--- config.mk ---
export PLATFORM = ihp-sg13g2
export DESIGN_NAME = ram_sp_clr_flat
export DESIGN_NICKNAME = d
export VERILOG_FILES = /design/src/rtl/ram_sp_clr_pkg.sv /design/src/rtl/ram_sp_clr_if.sv /design/src/rtl/ram_sp_clr_ctrl.sv /design/src/rtl/ram_sp_clr.sv /design/src/flat_wrapper.sv
export SDC_FILE = /design/constraint.sdc
export NUM_CORES = 1
export LEC_CHECK = 0
export ABC_AREA = 1
export BUFFER_PORTS_ARGS = -buffer_cell sg13g2_buf_2
export CORE_MARGIN = 30
export CORE_UTILIZATION = 44
export CTS_CLUSTER_SIZE = 6
export DETAILED_ROUTE_END_ITERATION = 8
export GPL_ROUTABILITY_DRIVEN = 0
export PLACE_DENSITY = 0.59
export SETUP_SLACK_MARGIN = 0.4
export SKIP_LAST_GASP = 1
export SLEW_MARGIN = 40
export SYNTH_ARGS = -nofsm -noshare
export SYNTH_HDL_FRONTEND = slang
export SYNTH_SLANG_ARGS = --single-unit
--- constraint.sdc ---
create_clock -name clk -period 1.4 [get_ports clk]
set_input_delay 0.07 -clock clk [delete_from_list [all_inputs] [get_ports clk]]
set_output_delay 0.07 -clock clk [all_outputs]
set_load 0.005 [all_outputs]
--- src/rtl/ram_sp_clr_pkg.sv ---
// Shared types and constants for the single-port RAM with hardware clear.
package ram_pkg;

  typedef enum logic {
    CLEAR = 1'b0,
    IDLE  = 1'b1
  } state_t;

  localparam logic RW_WRITE = 1'b0;
  localparam logic RW_READ  = 1'b1;

endpackage

--- src/rtl/ram_sp_clr_if.sv ---
// Access bus of ram_sp_clr: requester (master) drives the request, RAM (slave) answers.
interface ram_sp_clr_if #(
  parameter int DATA_W = 4,
  parameter int ADDR_W = 3
);

  logic              en;
  logic              rw;
  logic [ADDR_W-1:0] addr;
  logic [DATA_W-1:0] data_in;
  logic [DATA_W-1:0] wmask;
  logic              clr;
  logic              busy;
  logic [DATA_W-1:0] data_out;
  logic              rd_valid;

  modport master (
    output en, rw, addr, data_in, wmask, clr,
    input  busy, data_out, rd_valid
  );

  modport slave (
    input  en, rw, addr, data_in, wmask, clr,
    output busy, data_out, rd_valid
  );

endinterface

--- src/rtl/ram_sp_clr_ctrl.sv ---
// Clear sequencer: CLEAR/IDLE FSM and the address counter that sweeps the array with zeros.
module ram_clr_ctrl
  import ram_pkg::*;
#(
  parameter int ADDR_W = 3
) (
  input  logic              clk,
  input  logic              rst_n,
  input  logic              i_clr_req,
  output logic              o_busy,
  output logic              o_clr_we,
  output logic [ADDR_W-1:0] o_clr_addr
);

  state_t            r_state;
  state_t            w_state_nxt;
  logic [ADDR_W-1:0] r_cnt;
  logic [ADDR_W-1:0] w_cnt_nxt;

  always_ff @(posedge clk or negedge rst_n) begin
    if (!rst_n) begin
      r_state <= CLEAR;
      r_cnt   <= '0;
    end else begin
      r_state <= w_state_nxt;
      r_cnt   <= w_cnt_nxt;
    end
  end

  // The counter wraps to zero on the last clear write, so it is ready for the next sweep.
  always_comb begin
    w_state_nxt = r_state;
    w_cnt_nxt   = r_cnt;
    unique case (r_state)
      CLEAR: begin
        w_cnt_nxt = r_cnt + 1'b1;
        if (&r_cnt) w_state_nxt = IDLE;
      end
      IDLE: begin
        w_cnt_nxt = '0;
        if (i_clr_req) w_state_nxt = CLEAR;
      end
    endcase
  end

  always_comb begin
    o_busy     = (r_state == CLEAR);
    o_clr_we   = (r_state == CLEAR);
    o_clr_addr = r_cnt;
  end

endmodule

--- src/rtl/ram_sp_clr.sv ---
// Single-port RAM with bit-masked writes, optional output register and a hardware clear sweep.
module ram_sp_clr
  import ram_pkg::*;
#(
  parameter int DATA_W  = 4,
  parameter int ADDR_W  = 3,
  parameter int OUT_REG = 0
) (
  input  logic        clk,
  input  logic        rst_n,
  ram_sp_clr_if.slave bus
);

  localparam int DEPTH = 1 << ADDR_W;

  logic [DATA_W-1:0] r_mem [DEPTH];

  logic              w_busy;
  logic              w_clr_we;
  logic [ADDR_W-1:0] w_clr_addr;
  logic              w_wr_acc;
  logic              w_rd_acc;

  logic              r_rd_v1;
  logic [DATA_W-1:0] r_rd_q1;

  ram_clr_ctrl #(
    .ADDR_W(ADDR_W)
  ) u_ctrl (
    .clk       (clk),
    .rst_n     (rst_n),
    .i_clr_req (bus.clr),
    .o_busy    (w_busy),
    .o_clr_we  (w_clr_we),
    .o_clr_addr(w_clr_addr)
  );

  // A clear request in the same cycle as an access wins; the access is dropped.
  always_comb begin
    w_wr_acc = !w_busy && bus.en && (bus.rw == RW_WRITE) && !bus.clr;
    w_rd_acc = !w_busy && bus.en && (bus.rw == RW_READ)  && !bus.clr;
  end

  always_ff @(posedge clk) begin
    if (w_clr_we) begin
      r_mem[w_clr_addr] <= '0;
    end else if (w_wr_acc) begin
      r_mem[bus.addr] <= (r_mem[bus.addr] & ~bus.wmask) | (bus.data_in & bus.wmask);
    end
  end

  // Read stage is not gated by busy so a read accepted just before a clear still completes.
  always_ff @(posedge clk or negedge rst_n) begin
    if (!rst_n) begin
      r_rd_v1 <= 1'b0;
      r_rd_q1 <= '0;
    end else begin
      r_rd_v1 <= w_rd_acc;
      if (w_rd_acc) r_rd_q1 <= r_mem[bus.addr];
    end
  end

  generate
    if (OUT_REG != 0) begin : g_out_reg
      logic              r_rd_v2;
      logic [DATA_W-1:0] r_rd_q2;

      always_ff @(posedge clk or negedge rst_n) begin
        if (!rst_n) begin
          r_rd_v2 <= 1'b0;
          r_rd_q2 <= '0;
        end else begin
          r_rd_v2 <= r_rd_v1;
          if (r_rd_v1) r_rd_q2 <= r_rd_q1;
        end
      end

      always_comb begin
        bus.data_out = r_rd_q2;
        bus.rd_valid = r_rd_v2;
      end
    end else begin : g_no_out_reg
      always_comb begin
        bus.data_out = r_rd_q1;
        bus.rd_valid = r_rd_v1;
      end
    end
  endgenerate

  always_comb bus.busy = w_busy;

endmodule

--- src/flat_wrapper.sv ---
// flat-port wrapper written by rule: the top's interface ports become plain ports
module ram_sp_clr_flat import ram_pkg::*;
#(
  parameter int DATA_W  = 4,
  parameter int ADDR_W  = 3,
  parameter int OUT_REG = 0
)
  (clk, rst_n, bus_en, bus_rw, bus_addr, bus_data_in, bus_wmask, bus_clr, bus_busy, bus_data_out, bus_rd_valid);
  ram_sp_clr_if #(.DATA_W(DATA_W), .ADDR_W(ADDR_W)) bus_i ();
  input  logic clk;
  input  logic rst_n;
  input wire logic [$bits(bus_i.en)-1:0] bus_en;
  input wire logic [$bits(bus_i.rw)-1:0] bus_rw;
  input wire logic [$bits(bus_i.addr)-1:0] bus_addr;
  input wire logic [$bits(bus_i.data_in)-1:0] bus_data_in;
  input wire logic [$bits(bus_i.wmask)-1:0] bus_wmask;
  input wire logic [$bits(bus_i.clr)-1:0] bus_clr;
  output wire logic [$bits(bus_i.busy)-1:0] bus_busy;
  output wire logic [$bits(bus_i.data_out)-1:0] bus_data_out;
  output wire logic [$bits(bus_i.rd_valid)-1:0] bus_rd_valid;
  assign bus_i.en = bus_en;
  assign bus_i.rw = bus_rw;
  assign bus_i.addr = bus_addr;
  assign bus_i.data_in = bus_data_in;
  assign bus_i.wmask = bus_wmask;
  assign bus_i.clr = bus_clr;
  assign bus_busy = bus_i.busy;
  assign bus_data_out = bus_i.data_out;
  assign bus_rd_valid = bus_i.rd_valid;
  ram_sp_clr #(.DATA_W(DATA_W), .ADDR_W(ADDR_W), .OUT_REG(OUT_REG)) u_core (.clk(clk), .rst_n(rst_n), .bus(bus_i));
endmodule
# Yosys cells after proc, flatten, opt, wreduce, memory -nomap -nowiden
# Memories as Yosys holds them, arrays and structs flattened.
# Index checks and enable logic that the tools add are counted.
# word_totals
register_bits,9
ramBits,32
elab_cells,31
input_bits,16
out_inout_bits,6
mem_count,1
# memory_table
name,depth,word_bits,read_ports,rd_ports_with_merged_regs,wr,line_no,rtl
u_core.r_mem,8,4,1,0,1,ram_sp_clr.sv:16,logic [DATA_W-1:0] r_mem [DEPTH];
# op_classes
reduce_logical,8
bitwise_logic,6
add_sub_neg,1
n_mux,11
# ops
operator,count
$and A4 B4 Y4,2
$mux W1,7
$pmux W3 S2,1
$logic_and A1 B1 Y1,5
$mux W4,1
$not A4 Y4,1
$or A4 B4 Y4,1
$reduce_or A4 Y1,1
$add A3 B1 Y3 const B,1
$mux W3,1
$reduce_and A3 Y1,1
$not A1 Y1,2
$pmux W1 S2,1
$logic_not A1 Y1,1

# Depth between registers and ports, before layout
# Gate-level depths: netlist (run 1).
# logic_depth
ltp_word,8
mapped_depth,11
depth_no_buf,10

# Cells and area by module
# A second synthesis (run 1) with hierarchy kept.
# hier_totals
hier_cells,313
hier_area_um2,4118.7
# modules_own_cells
mod,seq_area_each_um2,area_each_um2,cells_per_inst,n_inst
ram_sp_clr,1812.6,3783.0,293,1
ram_clr_ctrl,196.0,335.7,20,1

# Least setup slack after synthesis (run 1)
# OpenSTA, ideal clock, no wires.
# synth_timing
path_type,reg-to-reg
start,register u_core.u_ctrl.r_state
end,memory u_core.r_mem[0][0]
slack_ps,292
setup_time_ps,121
period_less_slack_ps,1108
arrival_time_ps,987
stages_incl_launch_ff,11
cell_sequence,dfrbpq_1 inv_4 nor2_2 nand3_1 buf_4 nand2_2 nand3_1 nor2_2 inv_2 nand2_1 nand2_1
# synth_between
elab_chain_cells,8
# synth_lines
element,line_no,rtl
"start, declared",ram_sp_clr_ctrl.sv:15,state_t r_state;
"start signal, assigned",ram_sp_clr_ctrl.sv:25,r_state <= w_state_nxt;
$logic_and A1 B1 Y1 (3 in a row),ram_sp_clr.sv:40,w_wr_acc = !w_busy && bus.en && (bus.rw == RW_WRITE) && !bus.clr;
$mux W1,ram_sp_clr.sv:47,end else if (w_wr_acc) begin
$mux W1,ram_sp_clr.sv:45,if (w_clr_we) begin
$mux W1 (implied by the code),ram_sp_clr.sv:48,r_mem[bus.addr] <= (r_mem[bus.addr] & ~bus.wmask) | (bus.data_in & bus.wmask);
$reduce_or A4 Y1 (no source line),-,
$mux W4 (no source line) (tied with other cells),-,
"end, declared",ram_sp_clr.sv:16,
# Several ways; a longest one is shown, not always the timed one.

# Worst setup path after layout (run 1)
# layout_timing
start,register u_core.u_ctrl.r_state
end,memory u_core.r_mem[1][3]
# Same word-level chain as after synthesis.

==> results of run 1 <==
worst max-delay path by stage:
stage	start	endpoint	slack, ns
final	u_core.u_ctrl.r_state	u_core.r_mem[1][3]	0.23
after global routing	u_core.u_ctrl.r_state	u_core.r_mem[1][3]	0.12
after CTS	u_core.u_ctrl.r_state	u_core.r_mem[5][2]	0.27
after detailed placement	u_core.u_ctrl.r_state	u_core.r_mem[7][1]	0.12
after global placement	u_core.u_ctrl.r_state	u_core.r_mem[7][2]	0.11
after floorplan	u_core.u_ctrl.r_state	u_core.r_mem[0][0]	0.33
cells in the final DEF (no fill, tap or decap), types with 5 or more instances in the layout:
cell	synthesis	final
a21oi_1	14	13
dfrbpq_1	41	40
buf_4	1	10
nand2b_1	9	9
nand3_1	51	51
buf_2	1	32
tiehi	1	32
nand2_1	114	81
nor2b_1	5	5
nor2_1	10	10
nand2_2	3	36
nor2_2	10	10
buf_1	3	20
inv_1	39	43
through the flow:
stage | instance area, um2 | power, mW | hold slack, ns | util [%]
after floorplan | 4320 | 2.45 | 0.145 | -
after global routing | 5050 | 3.55 | 0.0165 | 55.6
final | 5050 | 3.36 | 0.0386 | 55.6
after global placement | 4590 | 2.71 | 0.232 | 50.6
after CTS | 4980 | 3.35 | 0.0111 | 54.9
after detailed placement | 4590 | 2.71 | 0.234 | 50.6
sequential cells by signal, summed over array words and instances, names as in the netlist:
register                  cells
u_core.bus.rd_valid           1
u_core.u_ctrl.r_state         1
u_core.u_ctrl.o_clr_addr      3
u_core.bus.data_out           4
u_core.r_mem                 32
routing by layer:
metal	global-route usage, %	up-vias
Metal5	0	-
Metal4	0.168	0
Metal3	8.67	46
Metal2	11.5	900
Metal1	-	1144
report_power, final:
group          internal [mW]  total, mW  switching [mW]
clock network          0.251      0.528           0.277
logic                  0.319      0.831           0.512
registers               1.91       2.00          0.0969
layout make-up:
cell class	instances	area, um2
fillers	549	4020
flip-flops and latches	41	2010
multi-input cells	218	1900
repair buffers	54	466
inverters	44	269
tie cells	32	232
clock buffers	9	131
clock inverters	7	38.1
worst max-delay path: cells and delay by family (launching register included):
family | cells | cell delay, ns
simple gates | 8 | 0.72
flops | 1 | 0.22
buf+inv | 1 | 0.11
timing repair:
action / in CTS / in global routing
gates resized for setup: 31 / 16
endpoints found under the hold margin: 1 / 0
setup buffers: 14 / 2
endpoints found under the setup margin: 32 / 32
hold buffers: 1 / 0
pin swaps: 11 / 9
Yosys cell counts:
| library cell | number |
|---|---|
| nor2_1 | 10 |
| nand2_2 | 3 |
| nor2_2 | 10 |
| buf_4 | 1 |
| inv_1 | 39 |
| nand3_1 | 51 |
| o21ai_1 | 2 |
| a21oi_1 | 14 |
| tiehi | 1 |
| nor2b_1 | 5 |
| dfrbpq_1 | 41 |
| buf_1 | 3 |
| nand2_1 | 114 |
| inv_4 | 1 |
| buf_2 | 1 |
| inv_2 | 4 |
| nand2b_1 | 9 |
logic make-up (layout without fill, tap and decap cells):
kind of cell,Yosys count,count (layout),synth area share (%)
other,1,32,0.177
DFF,41,41,49.1
AOI/OAI and AO/OA,16,16,3.55
and+or+nand+nor,202,202,39.9
buffers and inverters,49,114,7.28
==> flow_summary.yaml, run 1 <==
outcome:
  outcome: "complete, no violations"
yosys:
  synthTopCellsByArea: "dfrbpq_1 49%, nand2_1 20%, nand3_1 11%, inv_1 5.2%, a21oi_1 3.1%"
  synth_cells: 309
  ys_seq_area_share_pct: 49.1
  syn_area_um2: 4090
  synth_seq_cells: 41
  avgSynthCellArea_um2: 13.2
  synth_top_area_share_pct: 49.1
  yosysTopAreaCell: "dfrbpq_1"
  synth.distinct_cells: 17
  yosys_warnings: 1
global_routing:
  grt_pass1_vias: 2194
  grt-ovfl-total: 0
  track_usage_pct: 5.01
  grt_pass1_wl_um: 13400
  grt_max_degree: 9
  antenna_found_initial: 0
floorplan:
  die_area_um2: 24500
  io_pins: 22
  die-height_um: 156
  die_x_um: 156
  nWellTaps: 0
  initial_core_util_pct: 45.1
  fp-row-count: 25
  core_region_area_um2: 9070
worst_setup_path:
  rr_worst_depth: 9
  r2r_start: "u_core.u_ctrl.r_state"
  rr_endpoint: "u_core.r_mem[1][3]"
  end_kind: "flop"
  crit_required_ns: 1.51
  cp_slowest_cell: "dfrbpq_2"
  rrSetupSlack_ns: 0.23
  worstPathArrival_ns: 1.28
  cpPeakStageDelay_ns: 0.22
  crit_type: "flop to flop"
  path_cells: "nand3_1 -> nor2_2 -> nand2_2 -> nand2_2 -> nand2_2 -> nor2_2 -> buf_2 -> nand3_1 -> nand2_1"
  critPathLaunchType: "flop"
  crit_path_frequent_cell: "nand2_2"
  path_max_fanout: 5
detailed_routing:
  drtIter0Drc: 102
  wl_metal2_um: 4130
  routedWlPerCell_um: 21.2
  vias: 2090
  drt_pass1_iterations: 4
  drc: 0
  avgViaCountPerCell: 5.16
  dr_wl_metal4_um: 382
  top_layer_used: "Metal4"
  drt-total-wl_um: 8580
  routed-wl-metal3_um: 4070
  ant_nets: 0
timing:
  hold_viol: 0
  timing.fmax_mhz: 856
  tns_ns: 0
  fin_skew_ns: 0.00360
  setup_violations: 0
  slew_headroom_pct: 88.7
  finalMaxSlewViolations: 0
  worstMarginPinSlew_ns: 0.284
  period_needed_ns: 1.17
  rsz0062_at_grt: "yes"
  timing.final.ws_setup_ns: 0.231
  drv_fanout: 0
  period_share_pct: 83.5
clock_tree:
  clock-sinks: 41
  h-tree-depth: 3
  cts-root-buf: "buf_4"
  numCtsBuffers: 9
  clock_latency_ns: 0.23
  cts_buffer_depth: 2
  cts_tree: "built"
  clkTransAtPathRegs_ns: 0.04
hold_path:
  hold_class: "primary input to asynchronous set/reset pin"
power_and_ir_drop:
  vdd_drop_max_uv: 7010
  total_leakage_power_nw: 265
  power.density_nw_per_um2: 666
placement:
  dp_hpwl_um: 6530
  pre_cts_slack_ns: 0.120
  dp.cells: 372
  port_buffers: 21
flow_run:
  cap_violations: 0
cells_and_area:
  stdcell_count: 405
  drive_above_1_share_pct: 24.2
  area_growth_pct: 23.4
  finalNetCount: 416
  insertedDiodeCount: 0
Power figures use the tool's default switching activity.
==> run 2, diff against run 1 <==
--- a/config.mk
+++ b/config.mk
@@ -12,7 +12,7 @@
 export CTS_CLUSTER_SIZE = 6
 export DETAILED_ROUTE_END_ITERATION = 8
 export GPL_ROUTABILITY_DRIVEN = 0
-export PLACE_DENSITY = 0.59
+export PLACE_DENSITY = 0.62
 export SETUP_SLACK_MARGIN = 0.4
 export SKIP_LAST_GASP = 1
 export SLEW_MARGIN = 40
==> constraint.sdc (replaced) <==
create_clock -name clk -period 0.94 [get_ports clk]
set_input_delay 0.047 -clock clk [delete_from_list [all_inputs] [get_ports clk]]
set_output_delay 0.047 -clock clk [all_outputs]
set_load 0.005 [all_outputs]
==> flow_summary.yaml, run 2 (synthesis gave the netlist of run 1 again) <==
floorplan:
  io_pins: 22
  die_x_um: 156
  initial_core_util_pct: 45.1
  core_region_area_um2: 9070
  die_area_um2: 24500
  die-height_um: 156
  nWellTaps: 0
  fp-row-count: 25
timing:
  slew_headroom_pct: 91.6
  drv_fanout: 0
  period_needed_ns: 1.15
  fin_skew_ns: 0.00688
  rsz0062_at_grt: "yes"
  worstMarginPinSlew_ns: 0.211
  finalMaxSlewViolations: 0
  period_share_pct: 123
  timing.fmax_mhz: 866
  timing.final.ws_setup_ns: -0.214
  hold_viol: 0
  setup_violations: 37
cells_and_area:
  insertedDiodeCount: 0
  top_register: "u_core.r_mem"
  drive_above_1_share_pct: 28.8
  fill_cells: 529
  multi_input_area_um2: 1940
  layout_commonest_cell: "nand2_1"
  seq_area_um2: 2020
  largest_register_ffs: 32
  layout_common_cells: "76 x nand2_1, 51 x nand3_1, 42 x inv_1, 41 x nand2_2, 35 x dfrbpq_1"
  finalNetCount: 434
  area_growth_pct: 32.6
  final_cell_area_um2: 5420
global_routing:
  track_usage_pct: 4.89
  grt_pass1_wl_um: 13100
  grt_max_degree: 9
  grt_pass1_vias: 2177
  antenna_found_initial: 0
  grt-ovfl-total: 0
placement:
  dp_hpwl_um: 6380
  port_buffers: 21
  pre_cts_slack_ns: -0.174
  placed_cell_area_um2: 4930
outcome:
  outcome: "complete, but fails checks"
  violations: "setup timing"
power_and_ir_drop:
  fin_total_pwr_mw: 5.19
  power.density_nw_per_um2: 958
  total_leakage_power_nw: 249
  vdd_drop_max_uv: 12700
worst_setup_path:
  path_max_fanout: 8
  cpPeakStageDelay_ns: 0.21
  path_cells: "nand3_1 -> buf_1 -> buf_1 -> buf_1 -> buf_1 -> buf_1 -> buf_1 -> nor2_2 -> buf_8 -> nor2_2 -> a21oi_2"
  rr_worst_depth: 11
  crit_required_ns: 1.05
  rr_endpoint: "u_core.bus.data_out[1]"
  crit_type: "flop to flop"
  critPathLaunchType: "flop"
  crit_path_frequent_cell: "buf_1"
  rrSetupSlack_ns: -0.21
  end_kind: "flop"
  r2r_start: "u_core.u_ctrl.r_state"
  critPathBufInv: 7
  worstPathArrival_ns: 1.26
  cp_top_family: "buffers and inverters"
  cp_slowest_cell: "dfrbpq_2"
clock_tree:
  clkTransAtPathRegs_ns: 0.04
  cts_buffer_depth: 2
  clock-sinks: 41
  clock_latency_ns: 0.23
  numCtsBuffers: 9
  cts_tree: "built"
  cts-root-buf: "buf_4"
  h-tree-depth: 3
detailed_routing:
  routedWlPerCell_um: 20.8
  top_layer_used: "Metal4"
  dr_wl_metal4_um: 411
  drtIter0Drc: 113
  wl_metal2_um: 4740
  avgViaCountPerCell: 4.98
  drc: 0
  drt-total-wl_um: 8790
  routed-wl-metal3_um: 3630
  vias: 2107
  ant_nets: 0
  drt_pass1_iterations: 4
hold_path:
  hold_end: "u_core.u_ctrl.r_state"
  hold_class: "primary input to flop"
  holdPathStages: 3
  worstHoldStart: "bus_clr"
flow_run:
  cap_violations: 0
==> run 2: cell count changes in the layout (fill, tap and decap cells not counted), sizes merged <==
cell  previous run  this run
buf             62        80
==> run 2: worst max-delay path by stage <==
stage,start,end,depth (start not counted)
final,u_core.u_ctrl.r_state,u_core.bus.data_out[1],11
after floorplan,u_core.u_ctrl.r_state,u_core.r_mem[0][0],10
after detailed placement,u_core.u_ctrl.r_state,u_core.r_mem[4][1],11
after CTS,u_core.u_ctrl.r_state,u_core.r_mem[4][2],10
after global placement,u_core.u_ctrl.r_state,u_core.r_mem[4][2],11
after global routing,u_core.u_ctrl.r_state,u_core.r_mem[0][3],11
==> run 2: worst reg2reg max path: stages (launching register included) <==
cell	delay, ns
dfrbpq_2	0.21
nand3_1	0.11
buf_1	0.10
buf_1	0.07
buf_1	0.07
buf_1	0.07
buf_1	0.06
buf_1	0.07
nor2_2	0.07
buf_8	0.10
nor2_2	0.04
a21oi_2	0.07
==> run 2: report_power, final <==
| part | internal (mW) | total [mW] | switching (mW) |
|---|---|---|---|
| logic | 0.588 | 1.39 | 0.800 |
| registers | 2.86 | 3.01 | 0.153 |
| clock network | 0.374 | 0.792 | 0.418 |
| total | 3.82 | 5.19 | 1.37 |
==> run 2: timing repair <==
item,4_1_cts,5_1_grt
endpoints found under the setup margin,46,46
hold buffers,1,0
pin swaps,10,24
setup buffers,12,5
endpoints found under the hold margin,1,0
resized for setup,23,21
==> run 2: layout make-up <==
| cell class | instances | area share (%) |
|---|---|---|
| clock buffers | 9 | 2.41 |
| clock inverters | 7 | 0.703 |
| repair buffers | 72 | 14.5 |
| flip-flops and latches | 41 | 37.2 |
| inverters | 44 | 5.05 |
| multi-input cells | 218 | 35.8 |
| tie cells | 32 | 4.28 |
==> run 2: metal layers <==
metal,vias up,global-route usage [%]
Metal2,869,12.7
Metal1,1186,-
Metal4,0,0
Metal5,-,0
Metal3,52,7.45
==> run 2: through the flow <==
step	TNS, ns	instances	hold slack (ns)	util [%]
2_1_floorplan	-2.79	340	0.122	-
3_3_place_gp	-4.74	389	0.218	54.3
3_5_place_dp	-4.85	389	0.216	54.3
4_1_cts	-4.86	418	0.0254	58.3
5_1_grt	-9.04	423	0.0330	59.8
6_report	-5.88	423	0.0420	59.8
==> run 3, diff against run 2 <==
--- a/config.mk
+++ b/config.mk
@@ -5,10 +5,11 @@
 export SDC_FILE = /design/constraint.sdc
 export NUM_CORES = 1
 export LEC_CHECK = 0
-export ABC_AREA = 1
 export BUFFER_PORTS_ARGS = -buffer_cell sg13g2_buf_2
+export CAP_MARGIN = 15
 export CORE_MARGIN = 30
 export CORE_UTILIZATION = 44
+export CTS_CLUSTER_DIAMETER = 50
 export CTS_CLUSTER_SIZE = 6
 export DETAILED_ROUTE_END_ITERATION = 8
 export GPL_ROUTABILITY_DRIVEN = 0
==> flow_summary.yaml, run 3 <==
timing:
  rsz0062_at_grt: "yes"
  finalMaxSlewViolations: 0
  period_needed_ns: 1.07
  period_share_pct: 114
  timing.fmax_mhz: 931
  worstMarginPinSlew_ns: 0.238
  fin_skew_ns: 0.00356
  slew_headroom_pct: 90.5
  setup_violations: 36
  hold_viol: 0
  tns_ns: -3.60
  timing.final.ws_setup_ns: -0.134
  drv_fanout: 0
worst_setup_path:
  path_max_fanout: 5
  critPathLaunchType: "flop"
  end_kind: "flop"
  worstPathArrival_ns: 1.19
  crit_required_ns: 1.05
  crit_type: "flop to flop"
clock_tree:
  cts_buffer_depth: 2
  h-tree-depth: 3
  numCtsBuffers: 9
  clock_latency_ns: 0.23
  cts_tree: "built"
  clock-sinks: 41
  clkTransAtPathRegs_ns: 0.04
  cts-root-buf: "buf_4"
yosys:
  avgSynthCellArea_um2: 24.1
  synth.distinct_cells: 24
  syn_area_um2: 3740
  synthMostInstantiatedCell: "mux2_1"
  ys_seq_area_share_pct: 53.7
  synth_cells: 155
  synthTopCellsByCount: "52 x mux2_1, 41 x dfrbpq_1, 8 x nor2_1, 8 x nor2b_1, 6 x nand2_1"
  yosysTopAreaCell: "dfrbpq_1"
  yosys_warnings: 1
  synth_top_area_share_pct: 53.7
  synthTopCellsByArea: "dfrbpq_1 54%, mux2_1 25%, mux4_1 4.1%, mux2_2 2.1%, nor2b_1 1.9%"
  ys.flop_type: "dfrbpq_1"
  synth_seq_cells: 41
floorplan:
  core_region_area_um2: 8320
  fp-row-count: 24
  initial_core_util_pct: 45.0
  die_x_um: 152
  die-height_um: 152
  io_pins: 22
  die_area_um2: 23200
  nWellTaps: 0
cells_and_area:
  multi_input_area_um2: 1630
  largest_register_ffs: 32
  top_register: "u_core.r_mem"
  seq_area_um2: 2020
  finalNetCount: 302
  insertedDiodeCount: 0
  area_growth_pct: 32.3
  drive_above_1_share_pct: 25.4
  final_cell_area_um2: 4950
  layout_commonest_cell: "buf_1"
  layout_common_cells: "56 x buf_1, 52 x mux2_1, 35 x dfrbpq_1, 32 x tiehi, 29 x buf_2"
  fin_util_pct: 59.6
  fill_cells: 440
global_routing:
  grt_pass1_wl_um: 11000
  antenna_found_initial: 0
  grt_pass1_vias: 1597
  track_usage_pct: 4.32
  grt-ovfl-total: 0
  grt_max_degree: 9
detailed_routing:
  drt-total-wl_um: 6920
  vias: 1496
  drt_pass1_iterations: 4
  drc: 0
  avgViaCountPerCell: 5.14
  drtIter0Drc: 56
  routedWlPerCell_um: 23.8
  ant_nets: 0
outcome:
  violations: "setup timing"
  outcome: "complete, but fails checks"
power_and_ir_drop:
  power.density_nw_per_um2: 976
  total_leakage_power_nw: 239
  vdd_drop_max_uv: 13000
  fin_total_pwr_mw: 4.83
placement:
  pre_cts_slack_ns: -0.236
  placed_cell_area_um2: 4590
  dp_hpwl_um: 5390
  port_buffers: 21
hold_path:
  hold_class: "primary input to flop"
flow_run:
  cap_violations: 0
-- run 3: changes by cell type in the layout (fill, tap and decap cells not counted), moves of 5 or more --
cell      change
mux2_1       +52
nand2_2      -31
buf_1        +26
nand2_1      -75
a21oi_1      -12
inv_1        -32
nand2b_1      -8
nor2_2       -14
inv_4         -5
nand3_1      -49
-- run 3: report_power, final --
part           switching, mW  internal, mW
Clock                  0.407         0.374
Combinational          0.564         0.783
Sequential            0.0781          2.63
-- run 3: path summary, 6_finish.rpt --
path | from | to | slack, ns | cells past startpoint
min reg2reg | u_core.u_ctrl.r_state | u_core.u_ctrl.o_clr_addr[2] | 0.36 | 2
max in group asynchronous | rst_n | u_core.u_ctrl.o_clr_addr[0] | 0.58 | 2
max | u_core.u_ctrl.r_state | u_core.r_mem[7][1] | -0.13 | 6
min in group asynchronous | rst_n | u_core.u_ctrl.o_clr_addr[1] | 0.25 | 2
max reg2reg | u_core.u_ctrl.r_state | u_core.r_mem[7][1] | -0.13 | 6
min | bus_rw | u_core.bus.rd_valid | 0.17 | 5
-- run 3: per-stage QoR --
stage | cells | hold WS, ns
2_1_floorplan | 186 | 0.144
4_1_cts | 288 | 0.161
3_3_place_gp | 261 | 0.210
6_report | 291 | 0.172
5_1_grt | 291 | 0.161
3_5_place_dp | 261 | 0.213
-- run 3: cells by family (layout without fill, tap and decap cells) --
logic type	after synthesis	in the layout	synth area share [%]
xor gates and xnor gates	2	2	0.776
buffers and inverters	9	114	3.15
other	1	32	0.194
and+or+nand+nor	40	40	10.3
DFF	41	41	53.7
muxes	60	60	31.4
AOI/OAI and AO/OA	2	2	0.485
-- run 3: area by class of cell --
class                           instances  area share (%)
Clock inverter                          7           0.769
Multi-Input combinational cell        104            32.9
Clock buffer                            9            2.64
Sequential cell                        41            40.8
Tie cell                               32            4.69
Inverter                                3           0.330
Timing Repair Buffer                   95            17.9
-- run 3: critical path, stage by stage, from the launching register on --
cell and delay, ns:
dfrbpq_2 0.20, buf_4 0.10, nand3_1 0.08, o21ai_1 0.12
buf_2 0.14, nand2_2 0.15, mux2_1 0.17
-- run 3: per-layer routing --
| metal | routed length, um | vias to the layer above | global-route usage (%) |
|---|---|---|---|
| Metal1 | - | 817 | - |
| Metal2 | 4110 | 669 | 11.7 |
| Metal3 | 2710 | 10 | 6.09 |
| Metal4 | 107 | 0 | 0.154 |
| Metal5 | 0 | - | 0 |
-- run 3: repair_timing --
action	CTS	global route
pin swaps	4	7
setup buffers	10	3
hold endpoints to repair	1	0
hold buffers	1	0
setup endpoints to repair	47	47
resized for setup	5	10
